--- src/rtl/sddr_pkg.sv ---
// sddr_pkg: shared types and constants for the DDR3 write-leveling sequencer.
//   cmd_e        command kinds driven on the PHY command bus
//   state_e      sequencer states
//   cmd_pins_t   cs_n/ras_n/cas_n/we_n pin bundle
//   encode_cmd   command kind -> pin levels
//   wait_load    timer load value for a wait that lasts a given number of cycles
package sddr_pkg;

    typedef enum logic [1:0] {
        CMD_NOP,
        CMD_MRS,
        CMD_DESELECT
    } cmd_e;

    typedef enum logic [3:0] {
        ST_IDLE,
        ST_MRS_ON,
        ST_WAIT_MOD_ON,
        ST_ODT_ON,
        ST_WAIT_DQSEN,
        ST_PULSE,
        ST_WAIT_WLO,
        ST_EVAL,
        ST_INC,
        ST_SETTLE,
        ST_MRS_OFF,
        ST_WAIT_MOD_OFF
    } state_e;

    // MR1 bit that enables write-leveling mode, and the bank that selects MR1
    localparam int MR1_WL_BIT = 7;
    localparam int MR1_BANK   = 1;

    typedef struct packed {
        logic cs_n;
        logic ras_n;
        logic cas_n;
        logic we_n;
    } cmd_pins_t;

    function automatic cmd_pins_t encode_cmd(cmd_e cmd);
        cmd_pins_t pins;
        case (cmd)
            CMD_NOP: pins = 4'b0111;
            CMD_MRS: pins = 4'b0000;
            default: pins = 4'b1111;
        endcase
        return pins;
    endfunction

    // The timer is loaded on state entry and the state leaves when it reads
    // zero, so a load of N keeps the state for N+1 cycles.
    function automatic int unsigned wait_load(int unsigned cycles);
        return (cycles > 1) ? cycles - 1 : 0;
    endfunction

endpackage

--- src/rtl/sddr_write_level_seq_if.sv ---
// sddr_write_level_seq_if: control/status and PHY command bundle of the
// write-leveling sequencer.
//   master : the sequencer (drives status and PHY command/delay signals)
//   slave  : the surrounding init logic and PHY
interface sddr_write_level_seq_if #(
    parameter int BANK_BITS = 3,
    parameter int ADDR_BITS = 14,
    parameter int LANES     = 2,
    parameter int TAP_BITS  = 6
);
    logic                      start_i;
    logic [ADDR_BITS-1:0]      mr1_value_i;
    logic [LANES-1:0]          wl_feedback_i;
    logic                      busy_o;
    logic                      done_o;
    logic                      error_o;
    logic [LANES*TAP_BITS-1:0] tap_count_o;
    logic                      ctl_cs_n_o;
    logic                      ctl_ras_n_o;
    logic                      ctl_cas_n_o;
    logic                      ctl_we_n_o;
    logic [BANK_BITS-1:0]      ctl_ba_o;
    logic [ADDR_BITS-1:0]      ctl_addr_o;
    logic                      ctl_odt_o;
    logic                      ctl_write_level_o;
    logic                      ctl_out_dqs_o;
    logic [LANES-1:0]          ctl_delay_inc_o;

    modport master (
        input  start_i, mr1_value_i, wl_feedback_i,
        output busy_o, done_o, error_o, tap_count_o,
               ctl_cs_n_o, ctl_ras_n_o, ctl_cas_n_o, ctl_we_n_o,
               ctl_ba_o, ctl_addr_o, ctl_odt_o, ctl_write_level_o,
               ctl_out_dqs_o, ctl_delay_inc_o
    );

    modport slave (
        output start_i, mr1_value_i, wl_feedback_i,
        input  busy_o, done_o, error_o, tap_count_o,
               ctl_cs_n_o, ctl_ras_n_o, ctl_cas_n_o, ctl_we_n_o,
               ctl_ba_o, ctl_addr_o, ctl_odt_o, ctl_write_level_o,
               ctl_out_dqs_o, ctl_delay_inc_o
    );
endinterface

--- src/rtl/sddr_wait_timer.sv ---
// sddr_wait_timer: loadable down-counter that stops at zero.
//   clk, rst    clock and synchronous active-high reset
//   load        load load_value this cycle (takes priority over counting)
//   load_value  new count
//   zero        count has reached zero
module sddr_wait_timer #(
    parameter int WIDTH = 5
) (
    input  logic             clk,
    input  logic             rst,
    input  logic             load,
    input  logic [WIDTH-1:0] load_value,
    output logic             zero
);
    logic [WIDTH-1:0] count;

    // Count down to zero and hold there until the next load
    always_ff @(posedge clk) begin
        if (rst) begin
            count <= '0;
        end else if (load) begin
            count <= load_value;
        end else if (count != '0) begin
            count <= count - 1'b1;
        end
    end

    assign zero = (count == '0);
endmodule

--- src/rtl/sddr_write_level_seq.sv ---
// sddr_write_level_seq: DDR3 write-leveling sequencer.
// Enters MR1 write-level mode, enables ODT, pulses DQS and steps each byte
// lane's DQS delay until its feedback shows a 0->1 transition, then leaves
// write-level mode and reports done or error. All PHY outputs are registered.
//   in_ddr_clock_i  controller clock
//   in_reset_i      synchronous active-high reset
//   bus             control/status and PHY command/delay signals (master side)
module sddr_write_level_seq
    import sddr_pkg::*;
#(
    parameter int BANK_BITS = 3,
    parameter int ADDR_BITS = 14,
    parameter int LANES     = 2,
    parameter int T_MOD     = 12,
    parameter int T_WLDQSEN = 25,
    parameter int T_WLO     = 8,
    parameter int T_SETTLE  = 4,
    parameter int MAX_TAPS  = 32
) (
    input  logic                   in_ddr_clock_i,
    input  logic                   in_reset_i,
    sddr_write_level_seq_if.master bus
);
    localparam int TAP_BITS   = $clog2(MAX_TAPS + 1);
    localparam int T_MAX_A    = (T_MOD > T_WLDQSEN) ? T_MOD : T_WLDQSEN;
    localparam int T_MAX_B    = (T_WLO > T_SETTLE) ? T_WLO : T_SETTLE;
    localparam int T_MAX      = (T_MAX_A > T_MAX_B) ? T_MAX_A : T_MAX_B;
    localparam int TIMER_BITS = $clog2(T_MAX + 1);

    state_e                state, state_next;
    logic [ADDR_BITS-1:0]  mr1_q, mr1_d;
    logic [LANES-1:0]      found_q, found_d, seen_q, seen_d, req_q, req_d;
    logic [TAP_BITS-1:0]   taps_q [LANES];
    logic [TAP_BITS-1:0]   taps_d [LANES];
    logic                  fail_q, fail_d, at_limit;
    logic                  timer_zero;
    logic [TIMER_BITS-1:0] timer_value;
    logic [ADDR_BITS-1:0]  mrs_addr;

    cmd_pins_t             cmd_q, cmd_d;
    logic [BANK_BITS-1:0]  ba_q, ba_d;
    logic [ADDR_BITS-1:0]  addr_q, addr_d;
    logic                  odt_q, odt_d, dqs_q, dqs_d;
    logic                  busy_q, busy_d, done_q, done_d, error_q, error_d;
    logic [LANES-1:0]      inc_q, inc_d;
    logic [LANES*TAP_BITS-1:0] tap_flat;

    // The wait timer is reloaded whenever the state changes
    sddr_wait_timer #(.WIDTH(TIMER_BITS)) u_timer (
        .clk        (in_ddr_clock_i),
        .rst        (in_reset_i),
        .load       (state_next != state),
        .load_value (timer_value),
        .zero       (timer_zero)
    );

    // Load value for the state about to be entered. The DQSEN wait is one
    // cycle short so that the registered DQS pulse lands exactly T_WLDQSEN
    // cycles after the registered ODT rise.
    always_comb begin
        timer_value = '0;
        case (state_next)
            ST_WAIT_MOD_ON, ST_WAIT_MOD_OFF: timer_value = TIMER_BITS'(wait_load(T_MOD));
            ST_WAIT_DQSEN:                   timer_value = TIMER_BITS'(wait_load(T_WLDQSEN - 1));
            ST_WAIT_WLO:                     timer_value = TIMER_BITS'(wait_load(T_WLO));
            ST_SETTLE:                       timer_value = TIMER_BITS'(wait_load(T_SETTLE));
            default:                         timer_value = '0;
        endcase
    end

    // Next state plus per-lane leveling bookkeeping. A lane only locks on a
    // 1 that follows a 0 it has already seen, so a lane that starts out
    // reading 1 keeps stepping instead of locking at tap 0.
    always_comb begin
        state_next = state;
        mr1_d      = mr1_q;
        found_d    = found_q;
        seen_d     = seen_q;
        req_d      = req_q;
        taps_d     = taps_q;
        fail_d     = fail_q;
        at_limit   = 1'b0;
        case (state)
            ST_IDLE: begin
                if (bus.start_i) begin
                    state_next = ST_MRS_ON;
                    mr1_d      = bus.mr1_value_i;
                    found_d    = '0;
                    seen_d     = '0;
                    req_d      = '0;
                    fail_d     = 1'b0;
                    for (int l = 0; l < LANES; l++) taps_d[l] = '0;
                end
            end
            ST_MRS_ON:      state_next = ST_WAIT_MOD_ON;
            ST_WAIT_MOD_ON: if (timer_zero) state_next = ST_ODT_ON;
            ST_ODT_ON:      state_next = ST_WAIT_DQSEN;
            ST_WAIT_DQSEN:  if (timer_zero) state_next = ST_PULSE;
            ST_PULSE:       state_next = ST_WAIT_WLO;
            ST_WAIT_WLO:    if (timer_zero) state_next = ST_EVAL;
            ST_EVAL: begin
                for (int l = 0; l < LANES; l++) begin
                    req_d[l] = 1'b0;
                    if (!found_q[l]) begin
                        if (!bus.wl_feedback_i[l]) begin
                            seen_d[l] = 1'b1;
                            req_d[l]  = 1'b1;
                        end else if (seen_q[l]) begin
                            found_d[l] = 1'b1;
                        end else begin
                            req_d[l] = 1'b1;
                        end
                        if (req_d[l] && taps_q[l] == TAP_BITS'(MAX_TAPS - 1)) at_limit = 1'b1;
                    end
                end
                if (&found_d) begin
                    state_next = ST_MRS_OFF;
                end else if (at_limit) begin
                    fail_d     = 1'b1;
                    state_next = ST_MRS_OFF;
                end else begin
                    state_next = ST_INC;
                end
            end
            ST_INC: begin
                for (int l = 0; l < LANES; l++) begin
                    if (req_q[l]) taps_d[l] = taps_q[l] + 1'b1;
                end
                state_next = ST_SETTLE;
            end
            ST_SETTLE:       if (timer_zero) state_next = ST_PULSE;
            ST_MRS_OFF:      state_next = ST_WAIT_MOD_OFF;
            ST_WAIT_MOD_OFF: if (timer_zero) state_next = ST_IDLE;
            default:         state_next = ST_IDLE;
        endcase
    end

    // Values for the registered PHY/status outputs, derived from the current
    // state so each command occupies exactly one cycle on the bus.
    always_comb begin
        mrs_addr = mr1_q;
        mrs_addr[MR1_WL_BIT] = (state == ST_MRS_ON);
        cmd_d   = encode_cmd(CMD_NOP);
        ba_d    = '0;
        addr_d  = '0;
        case (state)
            ST_IDLE: cmd_d = encode_cmd(CMD_DESELECT);
            ST_MRS_ON, ST_MRS_OFF: begin
                cmd_d  = encode_cmd(CMD_MRS);
                ba_d   = BANK_BITS'(MR1_BANK);
                addr_d = mrs_addr;
            end
            default: cmd_d = encode_cmd(CMD_NOP);
        endcase
        odt_d   = (state inside {ST_ODT_ON, ST_WAIT_DQSEN, ST_PULSE, ST_WAIT_WLO,
                                 ST_EVAL, ST_INC, ST_SETTLE});
        dqs_d   = (state == ST_PULSE);
        inc_d   = (state == ST_INC) ? req_q : '0;
        busy_d  = (state_next != ST_IDLE);
        done_d  = (state == ST_WAIT_MOD_OFF) && timer_zero && !fail_q;
        error_d = (state == ST_WAIT_MOD_OFF) && timer_zero && fail_q;
    end

    // State, bookkeeping and output registers; reset releases the bus at once
    always_ff @(posedge in_ddr_clock_i) begin
        if (in_reset_i) begin
            state   <= ST_IDLE;
            mr1_q   <= '0;
            found_q <= '0;
            seen_q  <= '0;
            req_q   <= '0;
            fail_q  <= 1'b0;
            for (int l = 0; l < LANES; l++) taps_q[l] <= '0;
            cmd_q   <= encode_cmd(CMD_DESELECT);
            ba_q    <= '0;
            addr_q  <= '0;
            odt_q   <= 1'b0;
            dqs_q   <= 1'b0;
            inc_q   <= '0;
            busy_q  <= 1'b0;
            done_q  <= 1'b0;
            error_q <= 1'b0;
        end else begin
            state   <= state_next;
            mr1_q   <= mr1_d;
            found_q <= found_d;
            seen_q  <= seen_d;
            req_q   <= req_d;
            fail_q  <= fail_d;
            taps_q  <= taps_d;
            cmd_q   <= cmd_d;
            ba_q    <= ba_d;
            addr_q  <= addr_d;
            odt_q   <= odt_d;
            dqs_q   <= dqs_d;
            inc_q   <= inc_d;
            busy_q  <= busy_d;
            done_q  <= done_d;
            error_q <= error_d;
        end
    end

    // Pack the per-lane tap counters, lane 0 in the low bits
    always_comb begin
        tap_flat = '0;
        for (int l = 0; l < LANES; l++) tap_flat[l*TAP_BITS +: TAP_BITS] = taps_q[l];
    end

    assign bus.ctl_cs_n_o        = cmd_q.cs_n;
    assign bus.ctl_ras_n_o       = cmd_q.ras_n;
    assign bus.ctl_cas_n_o       = cmd_q.cas_n;
    assign bus.ctl_we_n_o        = cmd_q.we_n;
    assign bus.ctl_ba_o          = ba_q;
    assign bus.ctl_addr_o        = addr_q;
    assign bus.ctl_odt_o         = odt_q;
    assign bus.ctl_write_level_o = odt_q;
    assign bus.ctl_out_dqs_o     = dqs_q;
    assign bus.ctl_delay_inc_o   = inc_q;
    assign bus.busy_o            = busy_q;
    assign bus.done_o            = done_q;
    assign bus.error_o           = error_q;
    assign bus.tap_count_o       = tap_flat;
endmodule

--- src/flat_wrapper.sv ---
// flat-port wrapper written by rule: the top's interface ports become plain ports
module sddr_write_level_seq_flat import sddr_pkg::*;
#(
    parameter int BANK_BITS = 3,
    parameter int ADDR_BITS = 14,
    parameter int LANES     = 2,
    parameter int T_MOD     = 12,
    parameter int T_WLDQSEN = 25,
    parameter int T_WLO     = 8,
    parameter int T_SETTLE  = 4,
    parameter int MAX_TAPS  = 32
)
  (in_ddr_clock_i, in_reset_i, bus_start_i, bus_mr1_value_i, bus_wl_feedback_i, bus_busy_o, bus_done_o, bus_error_o, bus_tap_count_o, bus_ctl_cs_n_o, bus_ctl_ras_n_o, bus_ctl_cas_n_o, bus_ctl_we_n_o, bus_ctl_ba_o, bus_ctl_addr_o, bus_ctl_odt_o, bus_ctl_write_level_o, bus_ctl_out_dqs_o, bus_ctl_delay_inc_o);
  sddr_write_level_seq_if #(.BANK_BITS(BANK_BITS), .ADDR_BITS(ADDR_BITS), .LANES(LANES), .TAP_BITS((6))) bus_i ();
  input  logic in_ddr_clock_i;
  input  logic in_reset_i;
  input wire logic [$bits(bus_i.start_i)-1:0] bus_start_i;
  input wire logic [$bits(bus_i.mr1_value_i)-1:0] bus_mr1_value_i;
  input wire logic [$bits(bus_i.wl_feedback_i)-1:0] bus_wl_feedback_i;
  output wire logic [$bits(bus_i.busy_o)-1:0] bus_busy_o;
  output wire logic [$bits(bus_i.done_o)-1:0] bus_done_o;
  output wire logic [$bits(bus_i.error_o)-1:0] bus_error_o;
  output wire logic [$bits(bus_i.tap_count_o)-1:0] bus_tap_count_o;
  output wire logic [$bits(bus_i.ctl_cs_n_o)-1:0] bus_ctl_cs_n_o;
  output wire logic [$bits(bus_i.ctl_ras_n_o)-1:0] bus_ctl_ras_n_o;
  output wire logic [$bits(bus_i.ctl_cas_n_o)-1:0] bus_ctl_cas_n_o;
  output wire logic [$bits(bus_i.ctl_we_n_o)-1:0] bus_ctl_we_n_o;
  output wire logic [$bits(bus_i.ctl_ba_o)-1:0] bus_ctl_ba_o;
  output wire logic [$bits(bus_i.ctl_addr_o)-1:0] bus_ctl_addr_o;
  output wire logic [$bits(bus_i.ctl_odt_o)-1:0] bus_ctl_odt_o;
  output wire logic [$bits(bus_i.ctl_write_level_o)-1:0] bus_ctl_write_level_o;
  output wire logic [$bits(bus_i.ctl_out_dqs_o)-1:0] bus_ctl_out_dqs_o;
  output wire logic [$bits(bus_i.ctl_delay_inc_o)-1:0] bus_ctl_delay_inc_o;
  assign bus_i.start_i = bus_start_i;
  assign bus_i.mr1_value_i = bus_mr1_value_i;
  assign bus_i.wl_feedback_i = bus_wl_feedback_i;
  assign bus_busy_o = bus_i.busy_o;
  assign bus_done_o = bus_i.done_o;
  assign bus_error_o = bus_i.error_o;
  assign bus_tap_count_o = bus_i.tap_count_o;
  assign bus_ctl_cs_n_o = bus_i.ctl_cs_n_o;
  assign bus_ctl_ras_n_o = bus_i.ctl_ras_n_o;
  assign bus_ctl_cas_n_o = bus_i.ctl_cas_n_o;
  assign bus_ctl_we_n_o = bus_i.ctl_we_n_o;
  assign bus_ctl_ba_o = bus_i.ctl_ba_o;
  assign bus_ctl_addr_o = bus_i.ctl_addr_o;
  assign bus_ctl_odt_o = bus_i.ctl_odt_o;
  assign bus_ctl_write_level_o = bus_i.ctl_write_level_o;
  assign bus_ctl_out_dqs_o = bus_i.ctl_out_dqs_o;
  assign bus_ctl_delay_inc_o = bus_i.ctl_delay_inc_o;
  sddr_write_level_seq #(.BANK_BITS(BANK_BITS), .ADDR_BITS(ADDR_BITS), .LANES(LANES), .T_MOD(T_MOD), .T_WLDQSEN(T_WLDQSEN), .T_WLO(T_WLO), .T_SETTLE(T_SETTLE), .MAX_TAPS(MAX_TAPS)) u_core (.in_ddr_clock_i(in_ddr_clock_i), .in_reset_i(in_reset_i), .bus(bus_i));
endmodule
--- config.mk ---
export PLATFORM = ihp-sg13g2
export DESIGN_NAME = sddr_write_level_seq_flat
export DESIGN_NICKNAME = d
export VERILOG_FILES = /design/src/rtl/sddr_pkg.sv /design/src/rtl/sddr_write_level_seq_if.sv /design/src/rtl/sddr_wait_timer.sv /design/src/rtl/sddr_write_level_seq.sv /design/src/flat_wrapper.sv
export SDC_FILE = /design/constraint.sdc
export NUM_CORES = 1
export LEC_CHECK = 0
export ABC_AREA = 1
export BUFFER_PORTS_ARGS = -buffer_cell sg13g2_buf_2
export CAP_MARGIN = 20
export CORE_ASPECT_RATIO = 1.5
export CORE_UTILIZATION = 59
export DETAILED_ROUTE_END_ITERATION = 10
export GPL_TIMING_DRIVEN = 0
export PLACE_DENSITY = 0.95
export SKIP_LAST_GASP = 1
export SLEW_MARGIN = 25
export SYNTH_ARGS = -nofsm -noshare
export SYNTH_HDL_FRONTEND = slang
export SYNTH_SLANG_ARGS = --single-unit
--- constraint.sdc ---
create_clock -name in_ddr_clock_i -period 2.6 [get_ports in_ddr_clock_i]
set_input_delay 0.39 -clock in_ddr_clock_i [delete_from_list [all_inputs] [get_ports in_ddr_clock_i]]
set_output_delay 0.39 -clock in_ddr_clock_i [all_outputs]
set_load 0.05 [all_outputs]
== Word level (Yosys, flattened, before mapping) ==
Index checks and enable logic that the tools add are counted.

* Bitwise logic cells: 2
* Equal/unequal tests: 28
* Reduce and logical (&&, ||, !) cells: 27
* $add $sub $neg: 3
* Mux-type cells: 52

{| class="wikitable"
|+ Operators by type and width
! kind !! number
|-
| $pmux W4 S11 || 1
|-
| $mux W1 || 31
|-
| $eq A4 B3 Y1 const B || 6
|-
| $eq A4 B4 Y1 const B || 6
|-
| $mux W4 || 6
|-
| $pmux W12 S2 || 1
|-
| $pmux W5 S4 || 1
|-
| $add A6 B1 Y6 const B || 2
|-
| $eq A4 B2 Y1 const B || 3
|-
| $eq A6 B5 Y1 const B || 2
|-
| $mux W12 || 1
|-
| $mux W6 || 2
|-
| $ne A2 B2 Y1 const B || 6
|-
| $pmux W2 S2 || 3
|-
| $reduce_and A4 Y1 || 3
|-
| $mux W5 || 2
|-
| $reduce_or A2 Y1 || 5
|-
| $pmux W4 S2 || 1
|-
| $reduce_bool A7 Y1 || 1
|-
| $ne A2 B1 Y1 const B || 3
|-
| $reduce_and A2 Y1 || 3
|-
| $reduce_and A3 Y1 || 2
|-
| $reduce_bool A2 Y1 || 3
|-
| $logic_and A1 B1 Y1 || 5
|-
| other kinds (11) || 13
|}

* Output and inout bits: 41
* Register bits: 70
* Word-level logic and storage cells: 134

== Longest topological paths before layout ==
Gate-level depths: netlist of run 1.

* Depth after elaboration: 17
* Gate-level depth with buffers: 13
* Depth with buffers taken out: 13

== Cells and area by module ==
From an unflattened synthesis of run 1, not the netlist that was laid out.

* Cells, all modules: 353
* Area, all modules: 5513.9 µm²

{| class="wikitable"
|+ By module, submodules not included
! module !! cells an instance !! area an instance (µm²) !! times used
|-
| sddr_write_level_seq || 314 || 4989.6 || 1
|-
| sddr_wait_timer || 39 || 524.4 || 1
|}

== Least setup slack after synthesis of run 1 ==
OpenSTA, ideal clock, no wires.

* Path type: reg-to-reg
* Start: register u_core.taps_q (netlist bit u_core.bus.tap_count_o[6])
* End: register u_core.u_timer.count[0]
* Library setup time: 0.126 ns
* Buffers on the path: 0
* Setup slack: 1.342 ns
* Required time: 2.474 ns
* Stages on the path, launching flop included: 12
* Arrival time: 1.132 ns
* Clock period less this slack: 1.258 ns
* Cell sequence: dfrbpq_1 nand2_2 nor3_1 nand3b_1 nor2_1 nor2_1 and2_1 nand2_1 nand2_1 nand2_1 nand2_1 a21oi_1

* Longest elaborated chain between the ends: 12

{| class="wikitable"
|+ RTL lines
! element !! RTL line !! source
|-
| start, declared || sddr_write_level_seq.sv:33 || <nowiki>logic [TAP_BITS-1:0] taps_q [LANES];</nowiki>
|-
| start signal, assigned || sddr_write_level_seq.sv:190 || <nowiki>taps_q <= taps_d;</nowiki>
|-
| $eq A6 B5 Y1 (*) || sddr_write_level_seq.sv:113 || <nowiki>if (req_d[l] && taps_q[l] == TAP_BITS'(MAX_TAPS - 1)) at_limit = 1'b1;</nowiki>
|-
| $logic_and A1 B1 Y1 (*) || sddr_write_level_seq.sv:113 ||
|-
| $mux W1 (*) || sddr_write_level_seq.sv:113 ||
|-
| $mux W1 (*) || sddr_write_level_seq.sv:104 || <nowiki>if (!found_q[l]) begin</nowiki>
|-
| $mux W1 (*) || sddr_write_level_seq.sv:83 || <nowiki>case (state)</nowiki>
|-
| $mux W2 (*) || sddr_write_level_seq.sv:118 || <nowiki>end else if (at_limit) begin</nowiki>
|-
| $mux W4 (*) || sddr_write_level_seq.sv:116 || <nowiki>if (&found_d) begin</nowiki>
|-
| $pmux W4 S11 (*) || sddr_write_level_seq.sv:83 ||
|-
| $eq A4 B2 Y1 / $eq A4 B4 Y1 (equally long branches) || sddr_write_level_seq.sv:62 || <nowiki>case (state_next)</nowiki>
|-
| $reduce_or A2 Y1 || sddr_write_level_seq.sv:62 ||
|-
| $pmux W5 S4 || sddr_write_level_seq.sv:62 ||
|-
| $mux W5 || sddr_wait_timer.sv:21 || <nowiki>end else if (load) begin</nowiki>
|-
| end signal, assigned || sddr_wait_timer.sv:22 || <nowiki>count <= load_value;</nowiki>
|-
| end signal, assigned || sddr_wait_timer.sv:24 || <nowiki>count <= count - 1'b1;</nowiki>
|-
| end, declared || sddr_wait_timer.sv:15 || <nowiki>logic [WIDTH-1:0] count;</nowiki>
|}

Mark *: on every way between the ends. The rest lies on a longest branch, timed or not. The select of a mux whose other input is x is not followed.
A chain may end at the register's enable or synchronous reset.

== Worst setup path after layout of run 1 ==
* Start: register u_core.state[2]
* End: register u_core.taps_q (netlist bit u_core.bus.tap_count_o[4])

* Longest elaborated chain between the ends: 3

{| class="wikitable"
|+ RTL lines
! element !! RTL line !! source
|-
| start, declared || sddr_write_level_seq.sv:30 || <nowiki>state_e state, state_next;</nowiki>
|-
| start signal, assigned || sddr_write_level_seq.sv:184 || <nowiki>state <= state_next;</nowiki>
|-
| $eq A4 B4 Y1 / $logic_not A4 Y1 (equally long branches) || sddr_write_level_seq.sv:83 ||
|-
| $ne A2 B1 Y1 (no source line), or another cell as far along || -- ||
|-
| $reduce_and A3 Y1 (no source line) || -- ||
|}

Several ways; a longest one is shown, not always the timed one.

==> results.sh, run 1 <==
export IMPL_outcome="finished, violations left"
export IMPL_violations="max-fanout violations"
export IMPL_dp_slack_ns=1.07
export IMPL_startpoint="u_core.state[2]"
export IMPL_maxSlewViolCount=0
export IMPL_gp_congestion=0.482
export IMPL_io_buffers=56
export IMPL_routed_wl_um=10300
export IMPL_h_tree_depth=4
export IMPL_r2r_end="u_core.bus.tap_count_o[4]"
export IMPL_fin_nets=499
export IMPL_rsz0062_at_grt="false"
export IMPL_numCtsBuffers=17
export IMPL_hold_start="in_reset_i"
export IMPL_yosysWarningCount=1
export IMPL_well_tap_count=0
export IMPL_antenna_left=0
export IMPL_finalHoldViolations=0
export IMPL_setup_viol_count_final=0
export IMPL_die_x_um=113
export IMPL_yosys_top_cells_area="dfrbpq_1, nand2_1, a21oi_1"
export IMPL_cts_root_buf="buf_4"
export IMPL_dpl_cell_area_mm2=0.00643
export IMPL_vias=2609
export IMPL_first_iter_violations=242
export IMPL_synth_commonest_cells="dfrbpq_1, nand2_1, inv_1"
export IMPL_postSynthCellCount=331
export IMPL_insertion_delay_ns=0.33
export IMPL_yosysTopAreaCell="dfrbpq_1"
export IMPL_synth_top_area_share_pct=59.1
export IMPL_worst_setup_path_start_kind="register"
export IMPL_cts_max_path_buffers=2
export IMPL_area_growth_pct=28.2
export IMPL_drv_cap=0
export IMPL_drt_pass1_iter_count=4
export IMPL_required_ns=2.81
export IMPL_worstMarginPinSlew_ns=0.224
export IMPL_ir_drop_v=0.00240
export IMPL_ios=60
export IMPL_finalNonFillerCells=493
export IMPL_initial_core_util_pct=61.1
export IMPL_maxSlewHeadroom_pct=91.1
export IMPL_grt_antenna_before_repair=0
export IMPL_cts_hold_buf=0
export IMPL_grt_usage_pct=8.82
export IMPL_p_leak_nw=166
export IMPL_fin_skew_ns=0.00356
export IMPL_dp_hpwl_um=7920
export IMPL_fillers=342
export IMPL_final_area_mm2=0.00691
export IMPL_grt_pass1_vias=2459
export IMPL_fin_crit_sh_pct=59.8
export IMPL_crit_type="reg -> reg"
export IMPL_die_h_um=152
export IMPL_power_density_mw_per_mm2=389
export IMPL_layout_drive_gt1_share_pct=20.5
export IMPL_rows=30
export IMPL_endpoint_kind="register"
export IMPL_fmax_mhz=643
export IMPL_synth_most_common_cell="dfrbpq_1"
export IMPL_clk_pin_slew_ns=0.03
export IMPL_cts_tree="done"
export IMPL_core_mm2=0.00882
export IMPL_worst_slack_ns=1.05
export IMPL_period_needed_ns=1.55
export IMPL_insertedDiodeCount=0
export IMPL_cp_max_fo=8
export IMPL_cts_setup_buffers=0
export IMPL_drc=0
export IMPL_viasPerCell=5.29
export IMPL_grt_overflow=0
export IMPL_post_cts_resized=0
export IMPL_synth_cell_types=31
export IMPL_endpoint="u_core.bus.tap_count_o[4]"
export IMPL_grt_pass1_wl_um=16300
export IMPL_grt_max_degree=17
export IMPL_dpl_cell_count=461
export IMPL_synth_main_ff_cell="dfrbpq_1"
export IMPL_syn_avg_cell_area_um2=16.3
export IMPL_reg2reg_depth=13
export IMPL_yosysSeqAreaShare_pct=59.1
export IMPL_syn_area_mm2=0.00539
export IMPL_fin_tns_setup_ns=0
export IMPL_cts_sinks=65
export IMPL_drv_fanout=1
export IMPL_cp_arrival_ns=1.76
export IMPL_dieArea_mm2=0.0172
export IMPL_min_path_type="in -> reg"
export IMPL_reg2reg_slack_ns=1.05
export IMPL_wire_per_inst_um=20.9
export IMPL_r2r_start="u_core.state[2]"
export IMPL_synth_seq_cells=65
[placed cells by master, fill, tap and decap left out, types with 2 or more instances in the layout]
master	n
dfrbpq_1	65
tiehi	65
buf_2	58
inv_1	57
nand2_1	43
nor2_1	41
a21oi_1	34
o21ai_1	20
buf_1	19
buf_8	17
nor3_1	10
nor2b_1	10
nand3_1	9
nor2_2	8
inv_2	4
nand2_2	4
xnor2_1	4
inv_4	3
nand2b_1	3
and3_1	2
nand3b_1	2
nor2b_2	2
nand4_1	2
buf_4	2
nor3_2	2
tielo	2
[state kept, by name, indices dropped and copies added, names as in the netlist, 2 cells and up]
name and cells:
u_core.found_q 2, u_core.req_q 2, u_core.mr1_q 13, u_core.u_timer.count 5, u_core.bus.ctl_delay_inc_o 2, u_core.seen_q 2
u_core.bus.tap_count_o 12, u_core.bus.ctl_addr_o 14, u_core.state 4
[metal layers]
metal	wire (um)	track usage [%]
Metal2	5760	26.1
Metal3	3630	10.6
Metal4	934	0.106
Metal5	0	0
[cell families after synthesis]
logic type / after synthesis / share of synthesized area, %
AO/OA/AOI/OAI: 58 / 10.1
buffers and inverters: 63 / 7.78
AND/OR/NAND/NOR: 139 / 21.7
XOR/XNOR: 4 / 1.08
flip-flops: 65 / 59.1
other: 2 / 0.269
[critical path, stage by stage (launching register included)]
cell	delay, ns
dfrbpq_1	0.24
nor2_2	0.14
nand2_1	0.13
nor2b_2	0.09
buf_8	0.09
buf_1	0.20
inv_4	0.07
nand2_1	0.06
inv_2	0.04
nor2_2	0.07
nand2_1	0.09
nor2_1	0.11
nor2_1	0.05
nor2_1	0.05
[report_power, final]
group	switching, mW	internal [mW]	total, mW
clock	0.287	0.480	0.767
combinational	0.271	0.147	0.418
sequential	0.0333	1.47	1.50
total	0.592	2.09	2.68
[per-stage QoR]
step,utilization (%),hold WS [ns],power (mW)
6_report,78.3,0.226,2.68
5_1_grt,78.3,0.201,2.80
4_1_cts,78.3,0.216,2.69
3_5_place_dp,73.0,0.265,1.91
3_3_place_gp,72.2,0.261,1.88
2_1_floorplan,-,0.241,1.81
[worst min path at each step]
| stage | endpoint | slack (ns) | cells past startpoint |
|---|---|---|---|
| 4_1_cts | u_core.bus.ctl_ba_o[0] | 0.22 | 2 |
| 6_report | u_core.bus.ctl_ba_o[0] | 0.23 | 2 |
| 5_1_grt | u_core.bus.ctl_ba_o[0] | 0.20 | 2 |
| 2_1_floorplan | u_core.bus.done_o | 0.24 | 1 |
| 3_5_place_dp | u_core.bus.ctl_addr_o[0] | 0.27 | 1 |
| 3_3_place_gp | u_core.bus.ctl_addr_o[0] | 0.26 | 1 |
[cell type report]
type	instances	area [um^2]	area share, %
Clock inverter	15	81.6	1.18
Multi-Input combinational cell	201	1770	25.6
Sequential cell	65	3180	46.1
Buffer	14	129	1.86
Clock buffer	17	392	5.67
Timing Repair Buffer	65	573	8.30
Tie cell	67	486	7.04
Inverter	49	290	4.20
Note: power is estimated with default switching activity, not from simulation.
==> run 2, diff against run 1 <==
ABC_AREA = 0   (was 1)
CORE_UTILIZATION = 55   (was 59)
PLACE_DENSITY = 0.92   (was 0.95)
clock period = 1.5 ns   (was 2.6 ns; I/O delays follow)
==> run 2 against run 1 <==
The run still ends with max-fanout violations unresolved; maximum frequency up 11%; cell count rose by 2.8%; clock skew rose by 0.0024 ns; via count increased by 11%; critical path depth down 5; first-iteration DRC count is 27% higher; wire length up 12%; clock power is 73% higher; non-clock buffer count up 18; worst setup slack got worse by 0.94 ns; global-route usage increased by 0.49 points.
==> results.sh, run 2 <==
export IMPL_rows=32
export IMPL_combPwrFrac_pct=25.0
export IMPL_drv_fanout=1
export IMPL_cpPeakStageDelay_ns=0.20
export IMPL_fin_nets=513
export IMPL_synth_seq_cells=65
export IMPL_dieArea_mm2=0.0186
export IMPL_h_tree_depth=4
export IMPL_grt_antenna_before_repair=0
export IMPL_grt_pass1_vias=2778
export IMPL_finalNonFillerCells=507
export IMPL_postSynthCellCount=332
export IMPL_syn_avg_cell_area_um2=16.8
export IMPL_cts_max_path_buffers=2
export IMPL_setup_viol_count_final=0
export IMPL_wire_per_inst_um=22.9
export IMPL_numCtsBuffers=17
export IMPL_crit_type="reg -> reg"
export IMPL_path_cells="nor4_2, buf_2, nand2_2, buf_1, buf_1, buf_1, a21oi_1, nor2_1"
export IMPL_worst_slack_ns=0.102
export IMPL_route_metal3_wl_um=3900
export IMPL_reg2reg_depth=8
export IMPL_switching_share_pct=27.3
export IMPL_reg2reg_slack_ns=0.10
export IMPL_grt_pass1_wl_um=18600
export IMPL_syn_area_mm2=0.00558
export IMPL_drc=0
export IMPL_io_buffers=56
export IMPL_ir_drop_v=0.00725
export IMPL_internal_power_mw=3.93
export IMPL_die_h_um=158
export IMPL_dp_slack_ns=-0.241
export IMPL_mostFrequentLayoutCells="buf_2, tiehi, dfrbpq_1"
export IMPL_cp_max_fo=8
export IMPL_p_seq_share_pct=50.3
export IMPL_yosysWarningCount=1
export IMPL_core_mm2=0.00987
export IMPL_maxSlewHeadroom_pct=87.9
export IMPL_whs_ns=0.0647
export IMPL_cts_hold_buf=0
export IMPL_min_path_type="in -> reg"
export IMPL_period_needed_ns=1.40
export IMPL_viasPerCell=5.73
export IMPL_fin_crit_sh_pct=93.2
export IMPL_endpoint_kind="register"
export IMPL_synth_commonest_cells="dfrbpq_1, nand2_1, a21oi_1"
export IMPL_antenna_left=0
export IMPL_ios=60
export IMPL_synth_top_area_share_pct=57.0
export IMPL_yosysTopAreaCell="dfrbpq_1"
export IMPL_clk_pin_slew_ns=0.03
export IMPL_well_tap_count=0
export IMPL_cts_root_buf="buf_4"
export IMPL_wl_metal2_um=6560
export IMPL_routed_wl_um=11600
export IMPL_yosysSeqAreaShare_pct=57.0
export IMPL_dpl_cell_area_mm2=0.00667
export IMPL_insertion_delay_ns=0.33
export IMPL_cp_arrival_ns=1.60
export IMPL_clock_power_share_pct=24.7
export IMPL_route_metal4_wl_um=1130
export IMPL_area_growth_pct=29.3
export IMPL_final_core_util_pct=73.1
export IMPL_die_x_um=117
export IMPL_maxSlewViolCount=0
export IMPL_worstMarginPinSlew_ns=0.305
export IMPL_slowest_stage="dfrbpq_1"
export IMPL_final_area_mm2=0.00722
export IMPL_initial_core_util_pct=56.6
export IMPL_layout_drive_gt1_share_pct=18.3
export IMPL_synth_main_ff_cell="dfrbpq_1"
export IMPL_grt_overflow=0
export IMPL_outcome="finished, violations left"
export IMPL_worst_setup_path_start_kind="register"
export IMPL_power_density_mw_per_mm2=750
export IMPL_finalHoldViolations=0
export IMPL_fin_skew_ns=0.00600
export IMPL_dp_hpwl_um=8930
export IMPL_largest_reg_flops=14
export IMPL_cts_sinks=65
export IMPL_drv_cap=0
export IMPL_synth_cell_types=32
export IMPL_insertedDiodeCount=0
export IMPL_cts_tree="done"
export IMPL_vias=2905
export IMPL_dpl_cell_count=468
export IMPL_grt_usage_pct=9.31
export IMPL_grt_max_degree=17
export IMPL_p_leak_nw=216
export IMPL_critPathMostFrequentCell="buf_1"
export IMPL_fmax_mhz=716
export IMPL_yosys_top_cells_area="dfrbpq_1, a21oi_1, nand2_1"
export IMPL_required_ns=1.70
export IMPL_first_iter_violations=307
export IMPL_synth_most_common_cell="dfrbpq_1"
export IMPL_violations="max-fanout violations"
export IMPL_gp_congestion=0.502
export IMPL_p_sw_mw=1.48
export IMPL_drt_pass1_iter_count=5
export IMPL_holdPathStages=3
[run 2: area by class of cell]
type                       instances  area (um^2)
fill                             409         2650
buffer                            19          151
inverter                          11         59.9
tie                               67          486
clock buffer                      17          392
multi-input combinational        235         2180
timing repair buffer              78          679
clock inverter                    15         81.6
sequential                        65         3190
[run 2: through the flow]
step | power (mW) | TNS, ns
2_1_floorplan | 3.65 | 0
3_3_place_gp | 3.92 | 0
3_5_place_dp | 4.01 | -1.90
4_1_cts | 5.37 | 0
5_1_grt | 5.68 | -0.00968
6_report | 5.41 | 0
[run 2: kinds of logic after synthesis]
group           share of synthesized area (%)
flops                                    57.0
buf+inv                                  3.77
xor+xnor                                 1.56
compound gates                           13.4
mux                                     0.650
other cells                             0.260
simple gates                             23.4
[run 2: final timing paths]
path | start | end
worst min register to register | u_core.mr1_q[6] | u_core.bus.ctl_addr_o[6]
worst max-delay path | u_core.state[1] | u_core.found_q[1]
worst min-delay path | bus_mr1_value_i[6] | u_core.mr1_q[6]
worst max register to register | u_core.state[1] | u_core.found_q[1]
[run 2: power by group through the flow]
stage	registers (mW)	logic (mW)	clock network, mW
after floorplan	2.82	0.830	0
after global placement	2.73	1.18	0
after detailed placement	2.74	1.27	0
after CTS	2.72	1.29	1.36
after global routing	2.73	1.50	1.45
final	2.72	1.35	1.33
[run 2: critical path, delay by kind of cell, from the launching register on]
kind	cells	cell delay [ns]
and+or+nand+nor	3	0.32
AOI/OAI and AO/OA	1	0.13
DFF	1	0.20
buffers and inverters	4	0.61
[run 2: layer usage]
layer / up-vias / global-route usage, % / part of all wire, %
Metal1: 1446 / - / -
Metal2: 1276 / 29.0 / 57
Metal3: 183 / 10.6 / 34
Metal4: 0 / 0.584 / 9.8
Metal5: - / 0 / 0
[run 2: timing repair]
action,CTS,global route
pin swaps,1,4
gates resized for setup,5,3
setup endpoints to repair,12,23
setup buffers,1,6
==> run 3, diff against run 2 <==
CELL_PAD_IN_SITES_DETAIL_PLACEMENT = 0   (was default)
CELL_PAD_IN_SITES_GLOBAL_PLACEMENT = 1   (was default)
CORE_UTILIZATION = 44   (was 55)
RECOVER_POWER = 25   (was default)
==> run 3 against run 2 <==
Critical path type unchanged; worst hold slack got worse by 0.0028 ns; largest power group unchanged; core utilization shrank 16 points; sequential power is essentially flat; wire length shrank 8.3%; power is 1.1% lower; largest cell class unchanged; via count fell by 9.1%; non-clock buffer count fell by 1; combinational power decreased by 4%; the flow still finishes with violations (max-fanout violations); count of clock-buffer cells in the layout did not move; clock power about the same; highest routed layer is now Metal5.
==> results.sh, run 3 (synthesized netlist as in run 2, its figures left out) <==
export IMPL_outcome="finished, violations left"
export IMPL_violations="max-fanout violations"
export IMPL_top_usage_layer="Metal2"
export IMPL_fin_tns_setup_ns=0
export IMPL_path_cells="buf_2, buf_1, nand2_2, nor2_2, o21ai_1, buf_4, a21o_1, a21oi_1"
export IMPL_use_metal2_pct=19.1
export IMPL_grt_antenna_before_repair=0
export IMPL_grt_max_degree=17
export IMPL_p_leak_nw=359
export IMPL_routed_wl_um=10600
export IMPL_ios=60
export IMPL_metal4_usage_pct=0.166
export IMPL_maxSlewHeadroom_pct=88.8
export IMPL_area_growth_pct=28.6
export IMPL_wire_per_inst_um=21.0
export IMPL_rows=36
export IMPL_first_iter_violations=172
export IMPL_maxSlewViolCount=0
export IMPL_p_total_mw=5.35
export IMPL_crit_type="reg -> reg"
export IMPL_die_x_um=127
export IMPL_setup_viol_count_final=0
export IMPL_clock_power_share_pct=25.1
export IMPL_drv_fanout=1
export IMPL_grt_overflow=0
export IMPL_dieArea_mm2=0.0220
export IMPL_cts_sinks=65
export IMPL_internal_power_mw=3.91
export IMPL_path_delay_family="buffers and inverters"
export IMPL_final_core_util_pct=57.5
export IMPL_required_ns=1.70
export IMPL_power_density_mw_per_mm2=746
export IMPL_cp_num_cells=8
export IMPL_min_path_type="in -> reg"
export IMPL_fin_crit_sh_pct=92.2
export IMPL_dp_slack_ns=-0.249
export IMPL_initial_core_util_pct=44.7
export IMPL_cts_tree="done"
export IMPL_fin_skew_ns=0.00823
export IMPL_worstMarginPinSlew_ns=0.282
export IMPL_cts_hold_buf=0
export IMPL_grt_pass1_wl_um=16900
export IMPL_p_sw_mw=1.44
export IMPL_h_tree_depth=4
export IMPL_grt_pass1_vias=2649
export IMPL_switching_share_pct=27.0
export IMPL_well_tap_count=0
export IMPL_cts_max_path_buffers=2
export IMPL_p_seq_share_pct=50.7
export IMPL_numCtsBuffers=17
export IMPL_die_h_um=173
export IMPL_path_buf_inv=3
export IMPL_drc=0
export IMPL_cts_root_buf="buf_4"
export IMPL_holdPathStages=3
export IMPL_mostFrequentLayoutCells="dfrbpq_1, tiehi, buf_1"
export IMPL_fin_nets=512
export IMPL_dpl_cell_area_mm2=0.00667
export IMPL_layout_drive_gt1_share_pct=13.4
export IMPL_drt_pass1_iter_count=4
export IMPL_worst_slack_ns=0.116
export IMPL_fmax_mhz=723
export IMPL_drv_cap=0
export IMPL_cp_max_fo=8
export IMPL_insertedDiodeCount=0
export IMPL_worst_setup_path_start_kind="register"
export IMPL_ir_drop_v=0.00721
export IMPL_combPwrFrac_pct=24.3
export IMPL_clk_pin_slew_ns=0.03
export IMPL_final_area_mm2=0.00718
export IMPL_cpPeakStageDelay_ns=0.23
export IMPL_gr_usage_metal3_pct=9.87
export IMPL_gp_congestion=0.487
export IMPL_slowest_stage="dfrbpq_1"
export IMPL_dp_hpwl_um=8390
export IMPL_finalHoldViolations=0
export IMPL_period_needed_ns=1.38
export IMPL_io_buffers=56
export IMPL_fillers=707
export IMPL_rsz0062_at_grt="false"
export IMPL_grt_usage_pct=7.05
export IMPL_viasPerCell=5.22
export IMPL_reg2reg_depth=8
export IMPL_vias=2640
export IMPL_endpoint_kind="register"
export IMPL_largest_reg_flops=14
export IMPL_cp_arrival_ns=1.58
export IMPL_insertion_delay_ns=0.34
export IMPL_core_mm2=0.0125
export IMPL_antenna_left=0
[run 3: changes by cell type in the layout (fill, tap and decap cells not counted)]
cell / before / now
buf_1: 31 / 54
buf_2: 65 / 39
buf_4: 2 / 4
dfrbpq_1: 64 / 65
dfrbpq_2: 1 / 0
[run 3: cell type report]
type                            count  area [um^2]  area share, %
Clock buffer                       17          392           5.46
Tie cell                           67          486           6.77
Clock inverter                     15         81.6           1.14
Multi-Input combinational cell    235         2180           30.4
Buffer                             19          151           2.10
Sequential cell                    65         3180           44.4
Timing Repair Buffer               77          639           8.90
Inverter                           11         59.9          0.834
[run 3: final timing paths]
| kind | startpoint | endpoint | slack [ns] |
|---|---|---|---|
| worst max-delay path | u_core.state[0] | u_core.u_timer.count[1] | 0.12 |
| worst min-delay path | bus_mr1_value_i[6] | u_core.mr1_q[6] | 0.06 |
| worst max register to register | u_core.state[0] | u_core.u_timer.count[1] | 0.12 |
| worst min register to register | u_core.mr1_q[13] | u_core.bus.ctl_addr_o[13] | 0.27 |
[run 3: timing repair]
action,4_1_cts,5_1_grt
resized for setup,4,4
setup endpoints to repair,14,17
gates cloned,0,0
pin swaps,1,2
setup buffers,1,5
[run 3: power groups by stage]
stage / Clock [mW] / Combinational, mW / Sequential (mW)
floorplan: 0 / 0.830 / 2.82
global placement: 0 / 1.22 / 2.73
detailed placement: 0 / 1.28 / 2.74
CTS: 1.37 / 1.29 / 2.71
global route: 1.46 / 1.45 / 2.73
finish: 1.34 / 1.30 / 2.71
[run 3: worst register-to-register path: stages (launching register included)]
cell	delay (ns)
dfrbpq_1	0.23
buf_2	0.12
buf_1	0.17
nand2_2	0.16
nor2_2	0.19
o21ai_1	0.09
buf_4	0.10
a21o_1	0.12
a21oi_1	0.08
[run 3: routing by layer]
| layer | vias to the layer above | share of wire [%] | routed length, um |
|---|---|---|---|
| Metal1 | 1445 | - | - |
| Metal2 | 1118 | 55 | 5890 |
| Metal3 | 75 | 40 | 4200 |
| Metal4 | 2 | 4.9 | 526 |
| Metal5 | - | 0.13 | 14 |
[run 3: through the flow]
| step | hold WS [ns] | instances |
|---|---|---|
| 2_1_floorplan | 0.254 | 397 |
| 5_1_grt | 0.0259 | 506 |
| 3_5_place_dp | 0.262 | 468 |
| 4_1_cts | 0.0463 | 501 |
| 6_report | 0.0619 | 506 |
| 3_3_place_gp | 0.258 | 453 |
